--- src/rtl/pulse_count_receiver.sv ---
// Slow-domain receiver of the fast-to-slow pulse-count handshake: captures a count
// from the sender and replays it as evenly spaced single-cycle pulses.
module pulse_count_receiver #(
   parameter int WIDTH       = 32,
   parameter int SYNC_STAGES = 2,
   parameter int PULSE_GAP   = 2
) (
   input  logic             clk,
   input  logic             rst_n,
   input  logic             valid,
   input  logic [WIDTH-1:0] count,
   output logic             ready,
   output logic             ack,
   output logic             pulse,
   output logic             busy,
   output logic [WIDTH-1:0] pending
);

   localparam int GAP_W = $clog2(PULSE_GAP + 1);

   typedef enum logic [3:0] {
      START = 4'b0001,
      IDLE  = 4'b0010,
      ACK   = 4'b0100,
      DRAIN = 4'b1000
   } state_t;

   state_t                 state_reg, state_next;
   logic [SYNC_STAGES-1:0] sync_reg;
   logic                   valid_s;
   logic [WIDTH-1:0]       remaining_reg, remaining_next;
   logic [GAP_W-1:0]       gap_reg, gap_next;
   logic                   pulse_reg, pulse_next;

   assign valid_s = sync_reg[SYNC_STAGES-1];

   always_ff @(posedge clk or negedge rst_n) begin
      if (!rst_n) begin
         sync_reg      <= '0;
         state_reg     <= START;
         remaining_reg <= '0;
         gap_reg       <= '0;
         pulse_reg     <= 1'b0;
      end else begin
         sync_reg      <= {sync_reg[SYNC_STAGES-2:0], valid};
         state_reg     <= state_next;
         remaining_reg <= remaining_next;
         gap_reg       <= gap_next;
         pulse_reg     <= pulse_next;
      end
   end

   always_comb begin
      state_next     = state_reg;
      remaining_next = remaining_reg;
      gap_next       = gap_reg;
      pulse_next     = 1'b0;

      // Emitter runs regardless of state; gap is never cleared so spacing
      // carries over into the next transaction.
      if (remaining_reg != '0 && gap_reg == '0) begin
         pulse_next     = 1'b1;
         remaining_next = remaining_reg - WIDTH'(1);
         gap_next       = GAP_W'(PULSE_GAP - 1);
      end else if (gap_reg != '0) begin
         gap_next = gap_reg - GAP_W'(1);
      end

      case (state_reg)
         START: state_next = IDLE;
         IDLE: begin
            // remaining is always zero here, so capture never collides with a decrement
            if (valid_s) begin
               remaining_next = count;
               state_next     = ACK;
            end
         end
         ACK: begin
            if (!valid_s)
               state_next = (remaining_reg != '0) ? DRAIN : IDLE;
         end
         DRAIN: begin
            if (remaining_reg == '0)
               state_next = IDLE;
         end
         default: state_next = START;
      endcase
   end

   assign ready   = state_reg[1];
   assign ack     = state_reg[2];
   assign busy    = ~state_reg[1];
   assign pulse   = pulse_reg;
   assign pending = remaining_reg;

endmodule

--- config.mk ---
export PLATFORM = ihp-sg13g2
export DESIGN_NAME = pulse_count_receiver
export DESIGN_NICKNAME = d
export VERILOG_FILES = /design/src/rtl/pulse_count_receiver.sv
export SDC_FILE = /design/constraint.sdc
export NUM_CORES = 1
export LEC_CHECK = 0
export BUFFER_PORTS_ARGS = -buffer_cell sg13g2_buf_2
export CAP_MARGIN = 20
export CORE_ASPECT_RATIO = 0.7
export CORE_UTILIZATION = 40
export DETAILED_ROUTE_END_ITERATION = 10
export GPL_ROUTABILITY_DRIVEN = 0
export GPL_TIMING_DRIVEN = 1
export SYNTH_ARGS = -nofsm -noshare
export SYNTH_HDL_FRONTEND = slang
export SYNTH_SLANG_ARGS = --single-unit
--- constraint.sdc ---
create_clock -name clk -period 2.6 [get_ports clk]
set_clock_uncertainty 0.15 [all_clocks]
set_input_delay 0.52 -clock clk [delete_from_list [all_inputs] [get_ports clk]]
set_output_delay 0.52 -clock clk [all_outputs]
set_load 0.005 [all_outputs]
Word level (Yosys, flattened, before mapping)
Index checks and enable logic that the tools add are counted.
- register bits: 41
- bits of input ports: 35
- output and inout port bits: 36
- word-level logic and storage cells: 33
- add/sub/neg operators: 2
- eq/ne operators: 7
- multiplexer cells: 11
- bitwise gates (word level): 1
- reduce and logical (&&, ||, !) cells: 7
- operator list (operator ; number):
    two-way mux 32 bit ; 3
    zero test 32 bit ; 1
    nonzero test 32 bit ; 1
    subtractor 32 x 1 -> 32 bit (second input constant) ; 1
    two-way mux 4 bit ; 4
    case mux 4 bit (4 select lines) ; 1
    inequality test 2 bit (second input constant) ; 3
    == test 4 x 1 -> 1 bit (second input constant) ; 1
    == test 4 x 2 -> 1 bit (second input constant) ; 1
    == test 4 x 3 -> 1 bit (second input constant) ; 1
    == test 4 bit (second input constant) ; 1
    two-way mux 2 bit ; 2
    nonzero test 2 bit ; 2
    AND reduction 3 bit ; 1
    zero test 2 bit ; 1
    subtractor 2 x 1 -> 2 bit (second input constant) ; 1
    logical AND 1 bit ; 1
    two-way mux 1 bit ; 1
    NOT 1 bit ; 1

Longest topological paths before layout
Gate-level depths: netlist of the first run.
- depth in word-level cells: 5
- gate-level depth with buffers: 7
- mapped depth without buffers: 5

Worst setup path before layout of the first run
Ideal clock, no wire load.
- path type: reg2reg
- start point: register remaining_reg[14], in the netlist pending[14]
- end point: register remaining_reg[29], in the netlist pending[29]
- setup time: 125 ps
- arrival: 1151 ps
- required time: 2325 ps
- path slack: 1174 ps
- stages on the path, launching flop included: 7
- buffers on the path: 1
- clock period less this slack: 1426 ps
- path through: dfrbpq_1 -> nor4_2 -> nand4_1 -> buf_4 -> nor4_2 -> a21o_1 -> nand3_1
- longest elaborated chain between the ends: 5
- elaborated cells between the ends (all ways): 6
- those cells by class: 1 x add/sub; 3 x mux; 2 x reduce/logical
- ends and longest elaborated chain (element ; RTL line ; RTL):
    start, declared ; 31 ; logic [WIDTH-1:0] remaining_reg, remaining_next;
    start signal, assigned ; 47 ; remaining_reg <= remaining_next;
    parallel branches: the longest is 2 deep, another holds subtractor 32 x 1 -> 32 bit ; - ;
    two-way mux 32 bit * ; 61 ; if (remaining_reg != '0 && gap_reg == '0) begin
    two-way mux 32 bit ; 73 ; if (valid_s) begin
    two-way mux 32 bit * ; 69 ; case (state_reg)
    via remaining_next[29] ; 31 ;
Mark *: on every way through the listed nets, which the timed path passes.
A chain may end at the register's enable or synchronous reset.

Final worst setup path of the first run
- start point: register remaining_reg[2], in the netlist pending[2]
- end point: register remaining_reg[18], in the netlist pending[18]
Same word-level chain as after synthesis.

==> impl_metrics.tcl, run 1 <==
set metrics [dict create \
    netlist-cell-type-count 32 \
    hold_buffers 0 \
    post_synth.cell_area_avg_um2 15.5 \
    clock_buffers_created_by_tritoncts 9 \
    die_w_um 164 \
    worst_hold_path.endpoint "sync_reg[1]" \
    slew_violations 0 \
    fmax_mhz 558 \
    port-buffer-count 70 \
    io-pin-count 71 \
    fp.dieArea_mm2 0.0206 \
    remaining_drc_errors 0 \
    global_route.overflow_total 0 \
    max_fanout_violation_count 0 \
    grt.total_usage_pct 7.33 \
    path_delay_family "simple AND/OR/NAND/NOR gates" \
    drive_above_1_share_pct 24.2 \
    grtUsagemetal4_pct 0.0442 \
    path_cells "nor4_2 > nand4_1 > buf_1 > a21o_1 > buf_1 > buf_1 > or4_1 > nand3_1" \
    synth_area_leader_cell "dfrbpq_1" \
    netlist_top_cells_area "dfrbpq_1, o21ai_1, nand3_1" \
    cts_tree "built" \
    setup.worst_path.class "reg -> reg" \
    postRouteWirelength_um 10800 \
    diodes 0 \
    final_period_minus_worst_setup_slack_ns 1.79 \
    worst_skew_pair_later_pin_latency_ns 0.24 \
    synth_simple_gate_area_share_pct 37.1 \
    chipHeight_um 125 \
    well_tap_count 0 \
    netlist.area_leader.share_pct 43.0 \
    multiInputGateArea_mm2 0.00246 \
    layout.filler_cells 690 \
    number_of_nets_with_antenna_violations_after_routing 0 \
    worstReg2RegStart "pending[2]" \
    cts_post_setup_buffers_inserted 0 \
    net_count_after_synthesis 336 \
    cts_sinks 41 \
    r2r_end "pending[18]" \
    critical_path.n_buffers_inverters 3 \
    via_count 2535 \
    row_count 23 \
    critical_path.slowest_cell "nor4_2" \
    hold_path_depth 0 \
    detail_route.vias_per_cell 6.39 \
    hold_path_startpoint "sync_reg[0]" \
    hold_viol_final 0 \
    area.growth.synth_to_final_pct 18.0 \
    ff2ff_setup_slack_ns 0.81 \
    core_area_mm2 0.0112 \
    critical_path.max_stage_delay_ns 0.27 \
    synth_compound_area_share_pct 12.6 \
    timing.max_cap.violations 0 \
    fin_tns_setup_ns 0 \
    min_period_over_period_pct 68.9 \
    crit_fanout 8 \
    timing.critical_path.mode_cell "buf_1" \
    grt_antenna_before_repair 0 \
    synth-xor-area-share_pct 1.55 \
    place_inst 381 \
    arrival_ns 1.76 \
    ys.warnings.count 1 \
    post_synth_inst_count 301 \
    grt_first_pass_wirelength_um 17200 \
    outcome "completed" \
    clkTransAtPathRegs_ns 0.05 \
    power_leakage_nw 375 \
    max_slew_margin_pct 81.4 \
    timing.hold.worst.class "reg -> reg" \
    routed_wire_length_per_instance_um 27.2 \
    worst-endpoint-required_ns 2.57 \
    cell_at_the_root_of_the_clock_tree "buf_4" \
    initial_utilization_pct 41.8 \
    global_route.usage.metal2_pct 16.7 \
    finalSetupViolations 0 \
    synth_seq_cells 41 \
    setup_repair_after_global_routing_missed_its_margin "false" \
    ctsLongestPathBuffers 2 \
    setup.worst_path.start_class "flip-flop" \
    critPathCaptureType "flip-flop" \
    layout.area.seq_mm2 0.00201 \
    number_of_instances_resized_during_post_cts_repair 0 \
    grt_use_metal3_pct 12.9 \
    design.final.nets 427 \
    sum_of_net_half_perimeters_after_detailed_placement_um 8500 \
    finish.cell_count_without_fillers 397 \
    largest_register_ffs 32 \
    tightest_slew_ns 0.465 \
    timing.reg2reg.worst_path_depth 8 \
    ys_seq_area_share_pct 43.0 \
    yosys_most_used_dff "dfrbpq_1" \
    drtPass1Iterations 4 \
    syn_area_mm2 0.00467 \
    most_common_cell_in_the_synthesized_netlist "dfrbpq_1" \
    synth.mux.area_fraction_pct 1.55 \
    grt_start_max_net_pins 9 \
    peakVddDrop_uv 4980 \
    cts_htree_levels 3 \
    synth_comb_area_leader "simple AND/OR/NAND/NOR gates" \
    yosys-top-cells-count "dfrbpq_1, o21ai_1, nand3_1" \
    vias_in_the_first_global_route 2673 \
    power.density_cell_area_mw_per_mm2 431 \
    grt.busiest_layer "Metal2" \
    drt_iter0_markers 128 \
]
where the power goes:
group,switching (W),internal (W)
logic,0.000335,0.000365
clock network,0.000158,0.000135
registers,0.000217,0.00116
total,0.000709,0.00166
logic make-up (layout without fill, tap and decap cells):
group / after synthesis / count (layout)
compound gates: 60 / 60
xor+xnor: 5 / 5
buf+inv: 24 / 120
flops: 41 / 41
mux: 4 / 4
simple gates: 167 / 167
metrics by stage:
| step | setup slack (ns) | total power (W) | hold slack [ns] | util [%] | area [µm²] |
|---|---|---|---|---|---|
| 2_1_floorplan | 1.17 | 0.00174 | 0.0336 | - | 4670 |
| 3_3_place_gp | 0.868 | 0.00206 | 0.0363 | 47.8 | 5340 |
| 3_5_place_dp | 0.822 | 0.00209 | 0.0372 | 47.8 | 5340 |
| 4_1_cts | 0.809 | 0.00239 | 0.0492 | 49.3 | 5510 |
| 5_1_grt | 0.655 | 0.00253 | 0.0556 | 49.3 | 5510 |
| 6_report | 0.809 | 0.00237 | 0.0471 | 49.3 | 5510 |
routing by layer:
layer / vias up / wire length (µm) / part of all wire (%)
Metal5: - / 0 / 0
Metal4: 0 / 253 / 2.3
Metal3: 66 / 5370 / 50
Metal2: 1156 / 5190 / 48
Metal1: 1313 / - / -
worst register-to-register path, stage delays in order, from the launching register on:
cell,delay [ns]
dfrbpq_1,0.25
nor4_2,0.27
nand4_1,0.13
buf_1,0.17
a21o_1,0.15
buf_1,0.14
buf_1,0.16
or4_1,0.20
nand3_1,0.05
placed cells by master (no fill, tap or decap), types with 8 or more instances in the layout:
| cell type | count |
|---|---|
| nand2_1 | 24 |
| and2_1 | 13 |
| buf_2 | 71 |
| buf_4 | 9 |
| a21o_1 | 10 |
| a21oi_1 | 15 |
| buf_1 | 25 |
| nand3_1 | 28 |
| nor3_1 | 8 |
| or4_1 | 13 |
| nor4_2 | 8 |
| o21ai_1 | 31 |
| nor4_1 | 9 |
| dfrbpq_1 | 41 |
| nor2_1 | 17 |
| nand2b_1 | 11 |
| inv_1 | 15 |
area by class of cell:
type                       count  share of cell area, %
multi-input combinational    236                   44.7
clock buffer                   9                   2.37
sequential                    41                   36.5
inverter                       8                  0.790
clock inverter                 7                  0.691
timing repair buffer          96                   15.0
how the worst max path moves through the flow:
stage	slack (ns)	start	cells past startpoint	end
after floorplan	1.17	pending[14]	6	pending[29]
after global placement	0.87	pending[26]	6	pending[10]
after detailed placement	0.82	state_reg[3]	7	pending[18]
after CTS	0.81	state_reg[3]	7	pending[18]
after global routing	0.65	state_reg[3]	7	pending[6]
final	0.81	pending[2]	8	pending[18]
Note: power is estimated with default switching activity, not from simulation.
==> inputs of run 2 (changes only) <==
PLACE_DENSITY = 0.65   (was not set)
clock period = 1.6 ns   (was 2.6 ns; I/O delays follow)
==> run 2 against run 1 <==
  * Combinational power grew 89%
  * Critical path type unchanged
  * Largest cell class unchanged
  * Worst setup slack lost 0.75 ns
  * Hold slack gained 0.0012 ns
  * Largest power group unchanged
  * Cell count grew 8.3%
  * Global-route usage shrank 0.054 points
==> impl_metrics.tcl, run 2 (synthesis results as in run 1) <==
set metrics [dict create \
    wl_metal4_um 184 \
    worst-endpoint-required_ns 1.56 \
    row_count 23 \
    initial_utilization_pct 41.8 \
    multiInputGateArea_mm2 0.00249 \
    layout_setup_ws_ns 0.0623 \
    commonest_non_fill_non_tap_cell_in_the_layout "buf_2" \
    global_route.overflow_total 0 \
    design.final.nets 460 \
    final_cell_area_mm2 0.00582 \
    placed_cell_area_mm2 0.00555 \
    power_leakage_nw 359 \
    finalSetupViolations 0 \
    max_fanout_violation_count 0 \
    clock_buffers_created_by_tritoncts 9 \
    layout_common_cells "buf_2, buf_1, dfrbpq_1" \
    grt_start_max_net_pins 9 \
    final_period_minus_worst_setup_slack_ns 1.54 \
    fmax_mhz 650 \
    min_period_over_period_pct 96.1 \
    setup.worst_path.start_class "flip-flop" \
    number_of_nets_with_antenna_violations_after_routing 0 \
    peakVddDrop_uv 6330 \
    diodes 0 \
    metal3WireLength_um 5420 \
    power.density_cell_area_mw_per_mm2 678 \
    grt_first_pass_wirelength_um 17200 \
    grt_antenna_before_repair 0 \
    power.share.combinational_pct 33.4 \
    io-pin-count 71 \
    routed_wire_length_per_instance_um 25.4 \
    netSwitchingPower_w 0.00118 \
    core_area_mm2 0.0112 \
    setup.worst_path.class "reg -> reg" \
    port-buffer-count 70 \
    chipHeight_um 125 \
    swShare_pct 29.9 \
    well_tap_count 0 \
    crit_fanout 5 \
    layout.filler_cells 671 \
    clkTransAtPathRegs_ns 0.05 \
    layout.area.seq_mm2 0.00201 \
    dp_worst_setup_slack_ns 0.0216 \
    drive_above_1_share_pct 25.3 \
    die_w_um 164 \
    cellInternalPower_w 0.00277 \
    remaining_drc_errors 0 \
    slew_violations 0 \
    fp.dieArea_mm2 0.0206 \
    critPathCaptureType "flip-flop" \
    timing.max_cap.violations 0 \
    area.growth.synth_to_final_pct 24.6 \
    max_slew_margin_pct 89.3 \
    detail_route.vias_per_cell 6.16 \
    hold_viol_final 0 \
    routedLengthmetal2_um 5300 \
    tightest_slew_ns 0.268 \
    timing.hold.worst.class "reg -> reg" \
    postRouteWirelength_um 10900 \
    cts_htree_levels 3 \
    worst_skew_pair_later_pin_latency_ns 0.24 \
    drt_iter0_markers 147 \
    outcome "completed" \
    vias_in_the_first_global_route 2793 \
    largest_register_ffs 32 \
    sum_of_net_half_perimeters_after_detailed_placement_um 8630 \
    ctsLongestPathBuffers 2 \
    drtPass1Iterations 4 \
    via_count 2647 \
    cts_tree "built" \
    clockPowerShare_pct 12.1 \
    arrival_ns 1.50 \
    cell_at_the_root_of_the_clock_tree "buf_4" \
    grt.total_usage_pct 7.27 \
    seq_power_share_pct 54.5 \
    cts_sinks 41 \
]
-- run 2: per-stage QoR --
stage / util (%) / TNS [ns] / total power (W) / hold WS [ns] / std cells
2_1_floorplan: - / 0 / 0.00283 / 0.0336 / 301
3_3_place_gp: 49.6 / 0 / 0.00344 / 0.0402 / 407
3_5_place_dp: 49.6 / 0 / 0.00347 / 0.0376 / 407
4_1_cts: 51.1 / 0 / 0.00395 / 0.0190 / 423
5_1_grt: 52.0 / -0.0445 / 0.00420 / 0.0608 / 430
6_report: 52.0 / 0 / 0.00395 / 0.0483 / 430
-- run 2: area by class of cell --
type | count | share of cell area [%]
Clock inverter | 7 | 0.655
Inverter | 8 | 0.749
Clock buffer | 9 | 2.25
Multi-Input combinational cell | 236 | 42.8
Timing Repair Buffer | 129 | 19.1
Sequential cell | 41 | 34.5
-- run 2: worst max-delay path, stage by stage (launching register included) --
cell and delay [ns]:
dfrbpq_1 0.22, nor4_2 0.22, buf_1 0.12, nand4_1 0.09
buf_2 0.12, or3_2 0.21, buf_1 0.12, nand4_1 0.06
nand3_1 0.10
-- run 2: worst paths after layout --
| path | startpoint | to | slack (ns) | depth (start not counted) |
|---|---|---|---|---|
| worst max-delay path | pending[7] | pending[2] | 0.06 | 8 |
| worst min-delay path | sync_reg[0] | sync_reg[1] | 0.05 | 0 |
| worst max register to register | pending[7] | pending[2] | 0.06 | 8 |
| worst min register to register | sync_reg[0] | sync_reg[1] | 0.05 | 0 |
| max in group asynchronous | rst_n | pending[12] | 0.76 | 3 |
| min in group asynchronous | rst_n | pending[4] | 0.17 | 1 |
-- run 2: power by group through the flow --
stage / clock, W / sequential [W] / combinational (W)
final: 0.000479 / 0.00215 / 0.00132
after floorplan: 0 / 0.00217 / 0.000659
after detailed placement: 0 / 0.00216 / 0.00131
after global placement: 0 / 0.00215 / 0.00129
after CTS: 0.000484 / 0.00215 / 0.00132
after global routing: 0.000529 / 0.00219 / 0.00148
-- run 2: routing by layer --
metal	share of wire (%)	track usage, %
Metal2	49	16.6
Metal3	50	12.8
Metal4	1.7	0
Metal5	0	0
-- run 2: what timing repair did --
action	in CTS	in global routing
hold buffers	0	1
setup buffers	0	6
endpoints found under the hold margin	0	1
endpoints found under the setup margin	0	28
gates resized for setup	0	6
==> inputs of run 3 (changes only) <==
CELL_PAD_IN_SITES_DETAIL_PLACEMENT = 1   (was not set)
CELL_PAD_IN_SITES_GLOBAL_PLACEMENT = 2   (was not set)
CORE_UTILIZATION = 31   (was 40)
PLACE_DENSITY = not set   (was 0.65)
PLACE_DENSITY_LB_ADDON = 0.1   (was not set)
==> run 3 against run 2 <==
  * Maximum frequency up 1.5%
  * Non-clock buffer count up 10
  * Flip-flop and latch count unchanged
  * Largest power group unchanged
  * Count of clock-buffer cells in the layout unchanged
  * Wire length increased by 11%
==> impl_metrics.tcl, run 3 (synthesis results as in run 1) <==
set metrics [dict create \
    chipHeight_um 138 \
    fp.dieArea_mm2 0.0250 \
    tightest_slew_ns 0.258 \
    hold_path_depth 0 \
    commonest_non_fill_non_tap_cell_in_the_layout "buf_2" \
    peakVddDrop_uv 6680 \
    final_cell_area_mm2 0.00601 \
    timing.reg2reg.worst_path_depth 9 \
    max_slew_margin_pct 89.7 \
    grt_antenna_before_repair 0 \
    setup.worst_path.class "reg -> reg" \
    finalSetupViolations 0 \
    largest_register_ffs 32 \
    vias_in_the_first_global_route 2989 \
    timing.max_cap.violations 0 \
    detail_route.vias_per_cell 6.08 \
    grt_start_max_net_pins 9 \
    grt_first_pass_wirelength_um 19300 \
    crit_fanout 8 \
    drive_above_1_share_pct 26.4 \
    drt_iter0_markers 124 \
    cts_sinks 41 \
    placed_cell_area_mm2 0.00568 \
    worst_skew_pair_later_pin_latency_ns 0.17 \
    io-pin-count 71 \
    fmax_mhz 660 \
    diodes 0 \
    worst-endpoint-required_ns 1.50 \
    row_count 26 \
    finalHoldWorstSlack_ns 0.0473 \
    cts_tree "built" \
    hold_buffers 0 \
    initial_utilization_pct 32.5 \
    p_total_w 0.00426 \
    critPathCaptureType "flip-flop" \
    cell_at_the_root_of_the_clock_tree "buf_8" \
    cts_htree_levels 3 \
    min_period_over_period_pct 94.7 \
    timing.hold.worst.class "reg -> reg" \
    number_of_nets_with_antenna_violations_after_routing 0 \
    port-buffer-count 70 \
    final_period_minus_worst_setup_slack_ns 1.51 \
    remaining_drc_errors 0 \
    drtPass1Iterations 4 \
    via_count 2673 \
    setup.worst_path.start_class "flip-flop" \
    layout_common_cells "buf_2, buf_1, dfrbpq_1" \
    grt.total_usage_pct 6.65 \
    hold_viol_final 0 \
    well_tap_count 0 \
    routed_wire_length_per_instance_um 27.5 \
    die_w_um 182 \
    core_area_mm2 0.0144 \
    fin_tns_setup_ns 0 \
    clkTransAtPathRegs_ns 0.03 \
    arrival_ns 1.41 \
    postLayoutCoreUtil_pct 41.8 \
    power.density_cell_area_mw_per_mm2 709 \
    global_route.overflow_total 0 \
    clock_buffers_created_by_tritoncts 9 \
    max_fanout_violation_count 0 \
    slew_violations 0 \
    area.growth.synth_to_final_pct 28.8 \
    power_leakage_nw 510 \
    sum_of_net_half_perimeters_after_detailed_placement_um 9720 \
    postRouteWirelength_um 12100 \
    ctsLongestPathBuffers 2 \
    outcome "completed" \
    design.final.nets 470 \
]
run 3: changes by cell type in the layout (fill, tap and decap cells not counted):
cell and delta:
a21oi_2 +1, nor4_1 +1, a21oi_1 -1, nor4_2 -1
buf_8 +11, buf_2 +2, dfrbpq_2 +1, dfrbpq_1 -1
a21o_2 -1, buf_1 +4, a21o_1 +1, dlygate4sd3_1 -1
buf_4 -6
run 3: worst paths after layout:
kind	from	to	slack, ns
max	pending[16]	pending[8]	0.09
max in group asynchronous	rst_n	pending[7]	0.69
max reg2reg	pending[16]	pending[8]	0.09
min in group asynchronous	rst_n	pending[2]	0.21
min reg2reg	sync_reg[0]	sync_reg[1]	0.05
min	sync_reg[0]	sync_reg[1]	0.05
run 3: timing repair:
action,in CTS,in global routing
setup buffers,1,6
hold endpoints to repair,0,0
setup endpoints to repair,5,21
gates resized for setup,0,5
pin swaps,1,7
run 3: stage by stage:
stage	setup WS [ns]	std cells
after CTS	0.00587	434
after global placement	0.0518	417
final	0.0854	440
after detailed placement	-0.0173	417
after global routing	-0.0000250	440
after floorplan	0.174	301
run 3: report_power, final:
group,switching (W),internal (W)
combinational,0.000715,0.000700
clock,0.000291,0.000426
sequential,0.000233,0.00190
total,0.00124,0.00302
run 3: metal layers:
| metal | global-route usage (%) | up-vias | wire length, µm | share of wire [%] |
|---|---|---|---|---|
| Metal5 | 0 | - | 0 | 0 |
| Metal2 | 15.0 | 1267 | 6000 | 50 |
| Metal4 | 0 | 0 | 61 | 0.50 |
| Metal1 | - | 1395 | - | - |
| Metal3 | 11.9 | 11 | 6050 | 50 |
run 3: critical path, stage by stage (launching register included):
cell      delay (ns)
dfrbpq_1        0.22
nor3_2          0.15
nand4_1         0.14
buf_2           0.13
buf_1           0.08
nor3_2          0.09
buf_4           0.15
buf_1           0.11
o21ai_1         0.10
nand3_1         0.07
run 3: area by class of cell:
cell class | instances | area, µm²
Inverter | 8 | 43.5
Fill cell | 1063 | 8370
Timing Repair Buffer | 139 | 1230
Clock buffer | 9 | 212
Sequential cell | 41 | 2010
Clock inverter | 7 | 38.1
Multi-Input combinational cell | 236 | 2480
